**src/rtl/approx_mul_err_sweeper.sv**
```systemverilog
// Exhaustive error sweeper for an 8x8 combinational approximate multiplier: drives every operand pair
// and accumulates SAE, max error (with first worst pair), error count and, with ERR_SSE_EN, SSE.
//
// state | meaning
// IDLE  | waiting for start; results from an aborted run are held
// SWEEP | presenting one operand pair per cycle, op_a fastest
// DRAIN | two cycles letting both pipeline stages retire
// DONE  | results valid and held until the next start
module approx_mul_err_sweeper #(
  parameter int WIDTH = 8,
  parameter int SAE_W = 32
) (
  input  logic                         clk,
  input  logic                         rst_n,
  input  logic                         start,
  input  logic                         abort,
  output logic [WIDTH-1:0]             op_a,
  output logic [WIDTH-1:0]             op_b,
  input  logic [2*WIDTH-1:0]           prod_in,
  output logic                         busy,
  output logic                         done,
  output logic [SAE_W-1:0]             sae,
  output logic [2*WIDTH-1:0]           max_err,
  output logic [WIDTH-1:0]             worst_a,
  output logic [WIDTH-1:0]             worst_b,
  output logic [2*WIDTH:0]             err_cnt,
  output logic [2*SAE_W-2*WIDTH-1:0]   sse
);

  localparam int PW    = 2 * WIDTH;
  localparam int CW    = PW + 1;
  localparam int SSE_W = 2 * SAE_W - 2 * WIDTH;

  typedef enum logic [1:0] {S_IDLE, S_SWEEP, S_DRAIN, S_DONE} state_t;

  state_t            state, state_nxt;
  logic [PW-1:0]     cnt;
  logic              drain_left;
  logic              start_acc;
  logic              abort_acc;

  logic              s1_valid;
  logic [PW-1:0]     s1_prod;
  logic [PW-1:0]     s1_exact;
  logic [WIDTH-1:0]  s1_a;
  logic [WIDTH-1:0]  s1_b;
  logic [PW-1:0]     err;

  assign op_a = cnt[WIDTH-1:0];
  assign op_b = cnt[PW-1:WIDTH];
  assign busy = (state == S_SWEEP) || (state == S_DRAIN);
  assign done = (state == S_DONE);

  always_comb begin
    state_nxt = state;
    start_acc = 1'b0;
    abort_acc = 1'b0;
    case (state)
      S_IDLE, S_DONE: begin
        if (start) begin
          start_acc = 1'b1;
          state_nxt = S_SWEEP;
        end
      end
      S_SWEEP: begin
        if (abort) begin
          abort_acc = 1'b1;
          state_nxt = S_IDLE;
        end else if (cnt == {PW{1'b1}}) begin
          state_nxt = S_DRAIN;
        end
      end
      S_DRAIN: begin
        if (abort) begin
          abort_acc = 1'b1;
          state_nxt = S_IDLE;
        end else if (!drain_left) begin
          state_nxt = S_DONE;
        end
      end
      default: state_nxt = S_IDLE;
    endcase
  end

  always_ff @(posedge clk or negedge rst_n) begin
    if (!rst_n) begin
      state      <= S_IDLE;
      cnt        <= '0;
      drain_left <= 1'b0;
    end else begin
      state <= state_nxt;
      if (start_acc) begin
        cnt <= '0;
      end else if (state == S_SWEEP && !abort_acc) begin
        cnt <= cnt + 1'b1;  // wraps to 0 after the all-ones pair
      end
      if (state == S_SWEEP) begin
        drain_left <= 1'b1;
      end else if (drain_left) begin
        drain_left <= drain_left - 1'b1;
      end
    end
  end

  // Stage 1: capture the returned product alongside the exact one.
  always_ff @(posedge clk or negedge rst_n) begin
    if (!rst_n) begin
      s1_valid <= 1'b0;
      s1_prod  <= '0;
      s1_exact <= '0;
      s1_a     <= '0;
      s1_b     <= '0;
    end else begin
      s1_valid <= (state == S_SWEEP) && !abort_acc;
      s1_prod  <= prod_in;
      s1_exact <= {{WIDTH{1'b0}}, op_a} * {{WIDTH{1'b0}}, op_b};
      s1_a     <= op_a;
      s1_b     <= op_b;
    end
  end

  assign err = (s1_prod > s1_exact) ? (s1_prod - s1_exact) : (s1_exact - s1_prod);

  // Stage 2: accumulate; strict compare keeps the earliest worst pair on ties.
  always_ff @(posedge clk or negedge rst_n) begin
    if (!rst_n) begin
      sae     <= '0;
      max_err <= '0;
      worst_a <= '0;
      worst_b <= '0;
      err_cnt <= '0;
    end else if (start_acc) begin
      sae     <= '0;
      max_err <= '0;
      worst_a <= '0;
      worst_b <= '0;
      err_cnt <= '0;
    end else if (s1_valid) begin
      sae     <= sae + SAE_W'(err);
      err_cnt <= err_cnt + CW'(err != '0);
      if (err > max_err) begin
        max_err <= err;
        worst_a <= s1_a;
        worst_b <= s1_b;
      end
    end
  end

`ifdef ERR_SSE_EN
  logic [2*PW-1:0] err_sq;

  assign err_sq = {{PW{1'b0}}, err} * {{PW{1'b0}}, err};

  always_ff @(posedge clk or negedge rst_n) begin
    if (!rst_n) begin
      sse <= '0;
    end else if (start_acc) begin
      sse <= '0;
    end else if (s1_valid) begin
      sse <= sse + SSE_W'(err_sq);
    end
  end
`else
  assign sse = '0;
`endif

endmodule

```
**config.mk**
```make
export PLATFORM = asap7
export DESIGN_NAME = approx_mul_err_sweeper
export DESIGN_NICKNAME = d
export VERILOG_FILES = /design/src/rtl/approx_mul_err_sweeper.sv
export SDC_FILE = /design/constraint.sdc
export NUM_CORES = 1
export LEC_CHECK = 0
export BUFFER_PORTS_ARGS = -buffer_cell BUFx2_ASAP7_75t_R
export CORE_MARGIN = 2
export CORE_UTILIZATION = 45
export CORNER = TC
export CTS_BUF_LIST = BUFx2_ASAP7_75t_R
export DETAILED_ROUTE_END_ITERATION = 10
export PLACE_DENSITY_LB_ADDON = 0.2
export SLEW_MARGIN = 15
export SYNTH_ARGS = -nofsm -noshare
export SYNTH_HDL_FRONTEND = slang
export SYNTH_SLANG_ARGS = --single-unit
```
**constraint.sdc**
```tcl
# times in ps, capacitances in fF
create_clock -name clk -period 1280 [get_ports clk]
set_input_delay 64 -clock clk [delete_from_list [all_inputs] [get_ports clk]]
set_output_delay 64 -clock clk [all_outputs]
set_load 1 [all_outputs]
```
# After elaboration in Yosys (flattened, before gate mapping)
# Cells that the tools add are included.
# word_totals
register_bits,149
output_inout_bits,147
# classes
addsub,6
n_mul,1
n_lt_le_gt_ge,2
eq_ne,7
mux,28
reduce_logical,12
# ops
operator,count
two-way mux 16 bit,6
two-way mux 32 bit,2
two-way mux 8 bit,6
two-way mux 17 bit,2
adder 32 x 16 -> 32 bit,1
greater-than comparator 16 bit,2
subtractor 16 bit,2
adder 17 x 1 -> 17 bit,1
adder 16 x 1 -> 16 bit (second input constant),1
equality test 16 bit (second input constant),1
multiplier 8 x 8 -> 16 bit,1
nonzero test 16 bit,1
two-way mux 2 bit,5
two-way mux 1 bit,6
!= test 3 bit (second input constant),2
one-hot mux 2 bit (3 select lines),1
nonzero test 2 bit,3
equality test 2 bit (second input constant),2
OR reduction 2 bit,2
AND reduction 3 bit,1
equality test 2 x 1 -> 1 bit (second input constant),1
logical NOT 2 bit,1
!= test 2 bit (second input constant),1
AND reduction 2 bit,1
other kinds (4),4

# Depth between registers and ports, before layout
# Gate-level depths: netlist of the first run.
# depth
depth_word,7
mapped_depth,23

# Worst setup path after synthesis of the first run
# No wires, ideal clock.
# synth_timing
path_type,register to register
start,register cnt[11]
end,register s1_exact[14]
setup_ps,18.8
t_arrival_ps,705.1
t_required_ps,1261.2
path_slack_ps,556.1
stages_incl_launch_ff,23
path_buffers,2
period_less_slack_ps,723.9
path_cell_list,DFFASRHQNx1 BUFx2 BUFx2 OR4x1 INVx1 FAx1 XOR2x2 FAx1 INVx1 FAx1 INVx1 FAx1 MAJx2 MAJx2 MAJx2 MAJx2 OA21x2 OA21x2 OA22x2 OA21x2 OA21x2 OA22x2 XNOR2x2
# synth_between
elab_chain_len,1
# synth_lines
element,line,rtl
start: declaration,37,logic [PW-1:0] cnt;
start signal: assignment,95,cnt <= cnt + 1'b1;
multiplier 8 x 8 -> 16 bit,116,"s1_exact <= {{WIDTH{1'b0}}, op_a} * {{WIDTH{1'b0}}, op_b};"
end signal: assignment,116,
end: declaration,44,logic [PW-1:0] s1_exact;
# Every way passes these cells.
# A chain may end at the register's enable or synchronous reset.

# Final worst setup path of the first run
# layout_timing
start,register s1_prod[0]
end,register worst_a[6]
# layout_between
elab_chain_len,5
elab_cells_between_ends,7
cone_classes,add/sub (2); order compare (2); mux (1); reduce/logical (2)
# layout_lines
element,line,rtl
start: declaration,43,logic [PW-1:0] s1_prod;
start signal: assignment,115,s1_prod <= prod_in;
subtractor 16 bit or greater-than comparator 16 bit (tied branches),122,assign err = (s1_prod > s1_exact) ? (s1_prod - s1_exact) : (s1_exact - s1_prod);
two-way mux 16 bit (*),122,
greater-than comparator 16 bit (*),141,if (err > max_err) begin
nonzero test 2 bit (no line) (*),-,
AND reduction 2 bit (no line) (*),-,
end signal: assignment,129,worst_a <= '0;
end signal: assignment,135,worst_a <= '0;
end signal: assignment,143,worst_a <= s1_a;
end: declaration,24,"output logic [WIDTH-1:0] worst_a,"
# Every way passes the cells marked *; elsewhere a longest branch is shown, timed or not.

==> results of run 1 <==
layout make-up:
class / instances / area share [%]
clock buffer: 19 / 0.637
clock inverter: 13 / 1.02
inverter: 206 / 4.21
multi-input combinational: 1053 / 55.9
sequential: 149 / 26.0
tap: 154 / 2.06
tie: 197 / 3.96
timing repair buffer: 180 / 6.27
stage by stage:
stage	setup slack, ps	area (um2)
after detailed placement	332	209
final	303	217
after CTS	323	217
after floorplan	556	207
after global placement	352	209
after global routing	273	217
flip-flops by register name (all words and copies together), names as in the netlist, 16 cells and up:
register / flops
cnt: 16
err_cnt: 17
max_err: 16
s1_exact: 16
s1_prod: 16
sae: 32
layer usage:
metal,vias to the layer above,part of all wire (%),global-route usage (%)
M4,136,7.8,2.38
M5,0,3.1,1.77
M6,0,0,0
M1,5461,-,-
M7,-,0,0
M3,716,53,19.6
M2,8232,36,18.9
synth_stat cells, types with 9 or more instances:
library cell / count / area, um2
AND4x1: 22 / 2.25
MAJx2: 49 / 6.43
AND3x1: 76 / 6.65
AO221x1: 17 / 2.48
AOI22x1: 11 / 1.60
DFFASRHQNx1: 149 / 56.5
NOR2x1: 72 / 6.30
AOI21x1: 27 / 3.15
AOI211x1: 13 / 2.27
OR5x1: 9 / 1.05
NAND2x1: 94 / 8.22
INVx1: 198 / 8.66
OR2x2: 39 / 3.41
BUFx6f: 11 / 1.60
AO32x1: 14 / 1.63
OR3x1: 74 / 6.47
XOR2x2: 23 / 3.69
BUFx2: 102 / 7.44
AO31x2: 11 / 2.57
FAx1: 28 / 5.72
OA21x2: 40 / 4.08
AO21x1: 80 / 7.00
AND2x2: 89 / 7.79
OR4x1: 24 / 2.45
OA31x2: 9 / 1.97
OAI21x1: 19 / 2.22
AOI221x1: 12 / 2.45
OA211x2: 54 / 6.30
XNOR2x2: 96 / 15.4
placed cells by master (no fill, tap or decap), types with 4 or more instances in the layout:
| master | netlist | final |
|---|---|---|
| INVx1 | 198 | 198 |
| INVx4 | 1 | 4 |
| DFFASRHQNx1 | 149 | 149 |
| AOI22x1 | 11 | 11 |
| OR3x1 | 74 | 74 |
| OR5x1 | 9 | 9 |
| AOI21x1 | 27 | 27 |
| NOR2x1 | 72 | 72 |
| AO22x1 | 8 | 8 |
| AO221x1 | 17 | 17 |
| NAND2x1 | 94 | 94 |
| OA21x2 | 40 | 40 |
| AND2x2 | 89 | 89 |
| AND3x1 | 76 | 76 |
| TIEHIx1 | 1 | 149 |
| XNOR2x1 | 7 | 7 |
| AND4x1 | 22 | 22 |
| AO31x2 | 11 | 11 |
| AND5x1 | 5 | 5 |
| XNOR2x2 | 96 | 96 |
| INVx2 | 7 | 7 |
| INVx6 | 0 | 4 |
| TIELOx1 | 1 | 48 |
| OAI21x1 | 19 | 19 |
| OR4x1 | 24 | 24 |
| NAND3x1 | 7 | 7 |
| OA211x2 | 54 | 54 |
| AO21x1 | 80 | 80 |
| XOR2x2 | 23 | 23 |
| AOI211x1 | 13 | 13 |
| MAJx2 | 49 | 49 |
| FAx1 | 28 | 28 |
| OR2x2 | 39 | 39 |
| OA31x2 | 9 | 9 |
| NOR3x1 | 4 | 4 |
| AOI221x1 | 12 | 12 |
| BUFx2 | 102 | 193 |
| AO32x1 | 14 | 14 |
logic make-up after synthesis:
group,count (synthesis),share of synthesized area [%]
AO/OA/AOI/OAI,331,21.0
buffers and inverters,333,10.1
adder cells (fa/ha/maj),77,6.13
flip-flops,149,28.5
XOR/XNOR,126,10.3
other,2,0.0442
AND/OR/NAND/NOR,519,24.0
worst max-delay path: cells and delay by family (launching register included):
family | cells | cell delay (ps)
flip-flops | 1 | 91
AO/OA/AOI/OAI | 7 | 427
adder cells (fa/ha/maj) | 1 | 29
XOR/XNOR | 1 | 47
buffers and inverters | 2 | 105
AND/OR/NAND/NOR | 5 | 213
power groups by stage:
stage | clock network (mW) | logic [mW] | registers (mW)
3_5_place_dp | 0 | 0.288 | 0.174
4_1_cts | 0.0830 | 0.291 | 0.170
3_3_place_gp | 0 | 0.285 | 0.174
5_1_grt | 0.0874 | 0.306 | 0.173
2_1_floorplan | 0 | 0.250 | 0.161
6_report | 0.0816 | 0.290 | 0.170
worst max-delay path by stage:
stage | slack [ps] | to | cells after the start | from
global placement | 352 | max_err[1] | 17 | s1_prod[0]
floorplan | 556 | s1_exact[14] | 22 | cnt[11]
global route | 273 | worst_a[6] | 16 | s1_prod[0]
detailed placement | 332 | worst_a[4] | 16 | s1_prod[0]
CTS | 323 | max_err[4] | 17 | s1_prod[0]
finish | 303 | worst_a[6] | 16 | s1_prod[0]
==> reports/results.ini, run 1 <==
[synth]
synthFlopType = DFFASRHQNx1
synth_area_per_cell_um2 = 0.129
synth_cell_type_count = 50
yosysWarnings = 1
synthCells = 1537
syn_area_um2 = 198
synthArstFlopShare_pct = 100
ys_seq_area_share_pct = 28.5
ys_ff_latch = 149

[clock_tree]
cts-root-buf = BUFx2
cts_sinks = 149
clock_latency_ps = 96
cts_hold_buf = 54
cts_tree = built
postCtsSetupBuffers = 0
clkTransAtPathRegs_ps = 46
cts_inserted_buffers = 17
clockBufferDepth = 2
htree_levels = 4
cts_resized = 0

[power_and_ir_drop]
p_comb_share_pct = 53.5
p_per_area_nw_per_um2 = 2490
clockPowerShare_pct = 15.1
power_frac_seq_pct = 31.5
leakagePower_nw = 165
p_sw_share_pct = 44.7
power.switching_mw = 0.242
ir_drop_uv = 1480
p_int_mw = 0.300
total_power_mw = 0.542

[timing]
timing.slew.headroom_pct = 26.2
final.min_clock_period_ps = 977
finalSetupViolCount = 0
fmax_mhz = 1020
worst_pin_slew_ps = 236
clock_skew_ps = 11.6
tns_ps = 0
min_period_over_period_pct = 76.3
hold_viol_final = 0
maxSlewViolCount = 0
grt_setup_unrepaired = false
holdWs_ps = 13.3

[detailed_routing]
dr.pass1.iters = 4
drc = 0
vias = 14500
wl_m3_um = 2470
routed_via_density = 7.38
ant_nets = 0
post_drt_wl_per_cell_um = 2.37
wl_um = 4670
m2_length_um = 1690
drtIter0Drc = 349
m4_length_um = 365

[global_route]
grt_usage_pct = 8.84
grt_pass1_vias = 13200
overflow = 0
grt_max_degree = 101
grt_pass1_wl_um = 7080

[final_layout]
area_delta_synth_final_pct = 9.78
fin_nets = 1852
final_core_util_pct = 50.1
antenna_cells = 0
drive_gt1_share_pct = 35.7
stdcell_count = 1971
fill_cells = 2400
multiInputGateArea_um2 = 121
seq_area_um2 = 56.5

[worst_setup_path]
cp-end-kind = flop
required_ps = 1355
critPathKind = reg2reg
path_cells = NAND2x1 > FAx1 > INVx1 > AOI221x1 > NOR3x1 > AO221x1 > AO221x1 > AOI221x1 > AOI211x1 > XNOR2x2 > OA211x2 > AND4x1 > AND4x1 > OR3x1 > BUFx3 > OA211x2
reg2reg_slack_ps = 303
critPathMaxFanout = 46
crit_arrival_ps = 1052
worst_r2r_endpoint = worst_a[6]
worstSetupStartpointType = flop
reg2reg_from = s1_prod[0]
cpPeakStageDelay_ps = 121
reg2reg_depth = 16
slowest_stage = AO221x1

[outcome]
status = finished clean

[placement]
portBuffers = 118
dp_hpwl_um = 3670
dpl.cell_count = 1881
gp_congestion = 0.606

[die]
chipWidth_um = 25.0
fp.dieH_um = 25.0
rows = 77
core_um2 = 434
pin_count = 167
die_area_um2 = 624
start_util_pct = 45.6

[job]
maxCapViolCount = 0

[min_path]
holdCritPathClass = in2async

(Power assumes the default switching activity.)
==> inputs of run 2 (changes only) <==
- clock period: 1280 -> 931 ps (I/O delays scaled with it)
==> run 2 against run 1 <==
  * Clock skew decreased by 2.3 ps
  * Critical path depth increased by 2
  * Clock power increased by 37%
  * Total power grew 38%
  * Via count grew 1.3%
  * Fmax increased by 12%
  * Global-route usage up 0.23 points
  * Worst setup slack got worse by 240 ps
  * Critical endpoint is now worst_a[5]
  * Utilization rose by 0.72 points
  * Worst hold slack gained 3.5 ps
  * Largest cell class unchanged
  * Non-clock buffer count increased by 42
==> reports/results.ini, run 2 (synthesized netlist as in run 1, its figures left out) <==
[die]
chipWidth_um = 25.0  ; unchanged
die_area_um2 = 624  ; unchanged
pin_count = 167  ; unchanged
fp.dieH_um = 25.0  ; unchanged
core_um2 = 434  ; unchanged
rows = 77  ; unchanged
start_util_pct = 45.6  ; unchanged

[detailed_routing]
drtIter0Drc = 289  ; -17%
dr.pass1.iters = 6  ; +2
ant_nets = 0  ; unchanged
routed_via_density = 7.32  ; -0.76%
wl_um = 4710  ; +0.75%
drc = 0  ; unchanged
post_drt_wl_per_cell_um = 2.34  ; -1.3%
vias = 14700  ; +1.3%

[outcome]
status = finished clean

[placement]
gp_congestion = 0.604  ; -0.35%
dp_hpwl_um = 3660  ; -0.15%
portBuffers = 118  ; unchanged

[job]
maxCapViolCount = 0  ; unchanged

[final_layout]
antenna_cells = 0  ; unchanged
seq_area_um2 = 56.5  ; unchanged
largest_register_ffs = 32  ; unchanged
largestRegisters = sae: 32 flops, err_cnt: 17 flops
final_core_util_pct = 50.8  ; +0.72 points
fill_cells = 2462  ; +2.6%
largest-register = sae
final_common_cell = BUFx2
area_delta_synth_final_pct = 11.4
drive_gt1_share_pct = 37.1  ; +1.4 points
final_cell_mix = BUFx2, INVx1, DFFASRHQNx1, TIEHIx1, XNOR2x2
multiInputGateArea_um2 = 121  ; unchanged
fin_nets = 1894  ; +2.3%

[clock_tree]
cts_inserted_buffers = 17  ; unchanged
cts_hold_buf = 87  ; +61%
cts_tree = built
postCtsSetupBuffers = 0  ; unchanged
clkTransAtPathRegs_ps = 48  ; +2 ps
cts-root-buf = BUFx2
clockBufferDepth = 2  ; unchanged
cts_sinks = 149  ; unchanged
clock_latency_ps = 100  ; +4 ps
htree_levels = 4  ; unchanged

[worst_setup_path]
reg2reg_slack_ps = 60  ; -243 ps
reg2reg_from = s1_exact[0]
cp-end-kind = flop
worstSetupStartpointType = flop
critPathKind = reg2reg
endpoint = worst_a[5]
worst_r2r_endpoint = worst_a[5]
critPathLaunch = s1_exact[0]
critPathMaxFanout = 64  ; +39%
crit_arrival_ps = 949  ; -102 ps
required_ps = 1010  ; -345 ps
reg2reg_depth = 18  ; +2

[global_route]
grt_usage_pct = 9.07  ; +0.23 points
overflow = 0  ; unchanged
grt_pass1_wl_um = 7220  ; +2.0%
grt_max_degree = 92  ; -8.9%
grt_pass1_vias = 13600  ; +2.8%

[timing]
clock_skew_ps = 9.22  ; -2.35 ps
grt_setup_unrepaired = false
worst_pin_slew_ps = 255  ; +18.6 ps
timing.slew.headroom_pct = 20.4  ; -5.8 points
min_period_over_period_pct = 93.5  ; +17 points
tns_ps = 0  ; unchanged
fmax_mhz = 1150  ; +12%
finalSetupViolCount = 0  ; unchanged
final.min_clock_period_ps = 871  ; -106 ps
maxSlewViolCount = 0  ; unchanged
hold_viol_final = 0  ; unchanged

[power_and_ir_drop]
ir_drop_uv = 2330  ; +58%
total_power_mw = 0.749  ; +38%
p_per_area_nw_per_um2 = 3400  ; +36%
leakagePower_nw = 169  ; +2.1%

[min_path]
holdCritPathClass = in2reg

run 2: cell types whose count changed in the layout (fill, tap and decap cells not counted), sizes merged:
cell | previous run | this run
INV | 215 | 214
CKINVDC | 4 | 5
BUF | 199 | 240
run 2: worst max-delay path: stages, from the launching register on:
cell,delay [ps]
DFFASRHQNx1,71
INVx1,32
NAND2x1,24
FAx1,31
INVx1,25
AOI221x1,26
NOR3x1,29
AO221x1,57
AO221x1,98
OA211x2,75
AOI211x1,53
XNOR2x2,42
OA211x2,29
AND4x1,37
AOI221x1,19
OR3x1,35
BUFx6f,32
NAND2x1,35
OA211x2,32
run 2: final cells by class:
cell class	count	area share, %
clock buffer	18	0.595
clock inverter	13	1.11
inverter	206	4.15
multi-input combinational	1053	55.1
sequential	149	25.6
tap	154	2.04
tie	197	3.91
timing repair buffer	222	7.53
run 2: per-stage QoR:
stage	setup slack, ps	hold WS (ps)	instance area [um2]	cells
2_1_floorplan	207	25.4	207	1732
3_3_place_gp	128	52.1	210	1890
3_5_place_dp	115	52.1	210	1890
4_1_cts	107	1.07	220	2008
5_1_grt	55.3	0.0182	221	2012
6_report	60.2	16.7	221	2012
run 2: per-layer routing:
layer,GRT usage [%],vias to the layer above,wire [um]
M5,2.24,2,143
M7,0,-,0
M6,0,0,4
M4,2.69,143,359
M3,20.1,723,2500
M1,-,5542,-
M2,18.9,8325,1700
run 2: report_power, final:
group	total [mW]	internal (mW)	switching, mW
sequential	0.231	0.185	0.0452
combinational	0.407	0.200	0.207
clock	0.112	0.0292	0.0824
run 2: worst min path at each step:
stage	from	to	cells after the start	slack, ps
after global placement	prod_in[2]	s1_prod[2]	1	52
final	abort	state[1]	6	17
after floorplan	rst_n	cnt[0]	0	25
after CTS	prod_in[0]	s1_prod[0]	5	1
after detailed placement	prod_in[4]	s1_prod[4]	1	52
after global routing	abort	state[1]	6	0.02
==> inputs of run 3 (changes only) <==
- clock period: 931 -> 1010 ps (I/O delays scaled with it)
==> run 3 against run 2 <==
  * First-iteration DRC count rose by 30%
  * Die area did not move
  * Non-clock buffer count fell by 6
  * Worst setup slack improved by 76 ps
  * Critical path depth rose by 1
  * Utilization barely moved
  * Clock skew rose by 1.5 ps
  * Sequential share of layout area barely moved
  * Cell area barely moved
  * Via count rose by 1.3%
  * Register-to-register slack improved by 76 ps
  * Largest cell class unchanged
==> reports/results.ini, run 3 (synthesized netlist as in run 1, its figures left out) <==
[final_layout]
antenna_cells = 0  ; unchanged
drive_gt1_share_pct = 36.9  ; -0.17 points
largest_register_ffs = 32  ; unchanged
fin_nets = 1888  ; -0.32%
largestRegisters = sae: 32 flops, err_cnt: 17 flops
area_delta_synth_final_pct = 11.3  ; about the same
final_common_cell = BUFx2
largest-register = sae
final_core_util_pct = 50.8  ; about the same
final_cell_mix = BUFx2, INVx1, DFFASRHQNx1, TIEHIx1, XNOR2x2

[clock_tree]
cts_hold_buf = 77  ; -11%
clkTransAtPathRegs_ps = 46  ; -2 ps
htree_levels = 4  ; unchanged
cts-root-buf = BUFx2
clockBufferDepth = 2  ; unchanged
clock_latency_ps = 102  ; +2 ps
postCtsSetupBuffers = 0  ; unchanged
cts_tree = built
cts_inserted_buffers = 17  ; unchanged
cts_sinks = 149  ; unchanged

[timing]
grt_setup_unrepaired = false
final.setup.worst_slack_ps = 136  ; +76.2 ps
holdWs_ps = 16.1  ; -0.609 ps
final.min_clock_period_ps = 874  ; +2.79 ps
clock_skew_ps = 10.8  ; +1.54 ps
maxSlewViolCount = 0  ; unchanged
hold_viol_final = 0  ; unchanged
fmax_mhz = 1140  ; -0.32%
worst_pin_slew_ps = 219  ; -36.2 ps
finalSetupViolCount = 0  ; unchanged
tns_ps = 0  ; unchanged
min_period_over_period_pct = 86.5  ; -7.0 points
timing.slew.headroom_pct = 31.7  ; +11 points

[min_path]
holdCritPathClass = in2reg

[placement]
dp_hpwl_um = 3650  ; -0.18%
portBuffers = 118  ; unchanged
pre_cts_ws_ps = 178  ; +63.0 ps
gp_congestion = 0.615  ; +1.9%

[global_route]
grt_pass1_wl_um = 7180  ; -0.64%
overflow = 0  ; unchanged
grt_pass1_vias = 13500  ; -0.82%
grt_usage_pct = 9.04  ; -0.026 points
grt_max_degree = 88  ; -4.3%

[worst_setup_path]
critPathMaxFanout = 64  ; unchanged
critPathKind = reg2reg
worstSetupStartpointType = flop
required_ps = 1090  ; +81 ps
crit_arrival_ps = 954  ; +4 ps
cp-end-kind = flop

[detailed_routing]
drc = 0  ; unchanged
m2_length_um = 1700  ; -0.18%
wl_m3_um = 2480  ; -0.92%
dr.pass1.iters = 5  ; -1
m4_length_um = 373  ; +3.9%
routed_via_density = 7.44  ; +1.5%
wl_um = 4730  ; +0.40%
ant_nets = 0  ; unchanged
drtIter0Drc = 377  ; +30%
post_drt_wl_per_cell_um = 2.35  ; +0.65%
vias = 14900  ; +1.3%

[die]
pin_count = 167  ; unchanged
chipWidth_um = 25.0  ; unchanged
core_um2 = 434  ; unchanged
start_util_pct = 45.6  ; unchanged
rows = 77  ; unchanged
die_area_um2 = 624  ; unchanged
fp.dieH_um = 25.0  ; unchanged

[power_and_ir_drop]
leakagePower_nw = 167  ; -0.64%
ir_drop_uv = 1620  ; -30%
p_per_area_nw_per_um2 = 3130  ; -7.9%
total_power_mw = 0.690  ; -7.9%

[outcome]
status = finished clean

[job]
maxCapViolCount = 0  ; unchanged

==> run 3: cell types whose count changed in the layout (fill, tap and decap cells not counted) <==
cell / previous run / this run
BUFx2: 225 / 223
BUFx3: 11 / 6
CKINVDCx5p33: 1 / 4
CKINVDCx8: 1 / 0
INVx2: 7 / 12
INVx3: 2 / 1
INVx4: 4 / 1
INVx5: 0 / 1
INVx6: 3 / 0
INVx8: 0 / 1
==> run 3: area by class of cell <==
type,instances,area (um2)
Sequential cell,149,56.5
Timing Repair Buffer,216,16.1
Tap cell,154,4.49
Clock inverter,15,2.95
Inverter,206,9.16
Tie cell,197,8.62
Clock buffer,17,1.24
Fill cell,2398,214
Multi-Input combinational cell,1053,121
==> run 3: path summary, 6_finish.rpt <==
check | depth (start not counted) | slack [ps] | start | endpoint
min in group asynchronous | 5 | 17 | rst_n | s1_prod[2]
worst min-delay path | 5 | 16 | prod_in[0] | s1_prod[0]
worst min register to register | 2 | 68 | sae[31] | sae[31]
worst max register to register | 19 | 136 | s1_exact[0] | worst_a[7]
max in group asynchronous | 5 | 910 | rst_n | worst_b[3]
worst max-delay path | 19 | 136 | s1_exact[0] | worst_a[7]
==> run 3: per-stage QoR <==
stage,cell area (um2),cells
after floorplan,207,1732
after global placement,210,1885
after detailed placement,210,1885
after CTS,220,1994
after global routing,221,2007
final,221,2007
==> run 3: layer usage <==
metal  track usage, %  part of all wire (%)  vias up
M1                  -                     -     5530
M4               2.72                   7.9      170
M7                  0                     0        -
M3               19.7                    52      774
M5               2.40                   3.8        0
M6                  0                     0        0
M2               19.0                    36     8449
==> run 3: power breakdown <==
part / internal, mW / switching [mW] / total (mW)
Sequential: 0.171 / 0.0419 / 0.213
Clock: 0.0262 / 0.0769 / 0.103
Combinational: 0.184 / 0.190 / 0.374
==> run 3: worst max-delay path, cell delays in order, from the launching register on <==
cell	delay, ps
DFFASRHQNx1	70
INVx1	27
NAND2x1	28
FAx1	28
INVx1	27
AOI221x1	32
NOR3x1	28
AO221x1	58
AO221x1	94
BUFx3	50
AND2x2	29
AOI211x1	64
XNOR2x2	48
OA211x2	29
AND4x1	37
AOI221x1	19
OR3x1	34
BUFx6f	36
NAND2x1	31
OA211x2	32
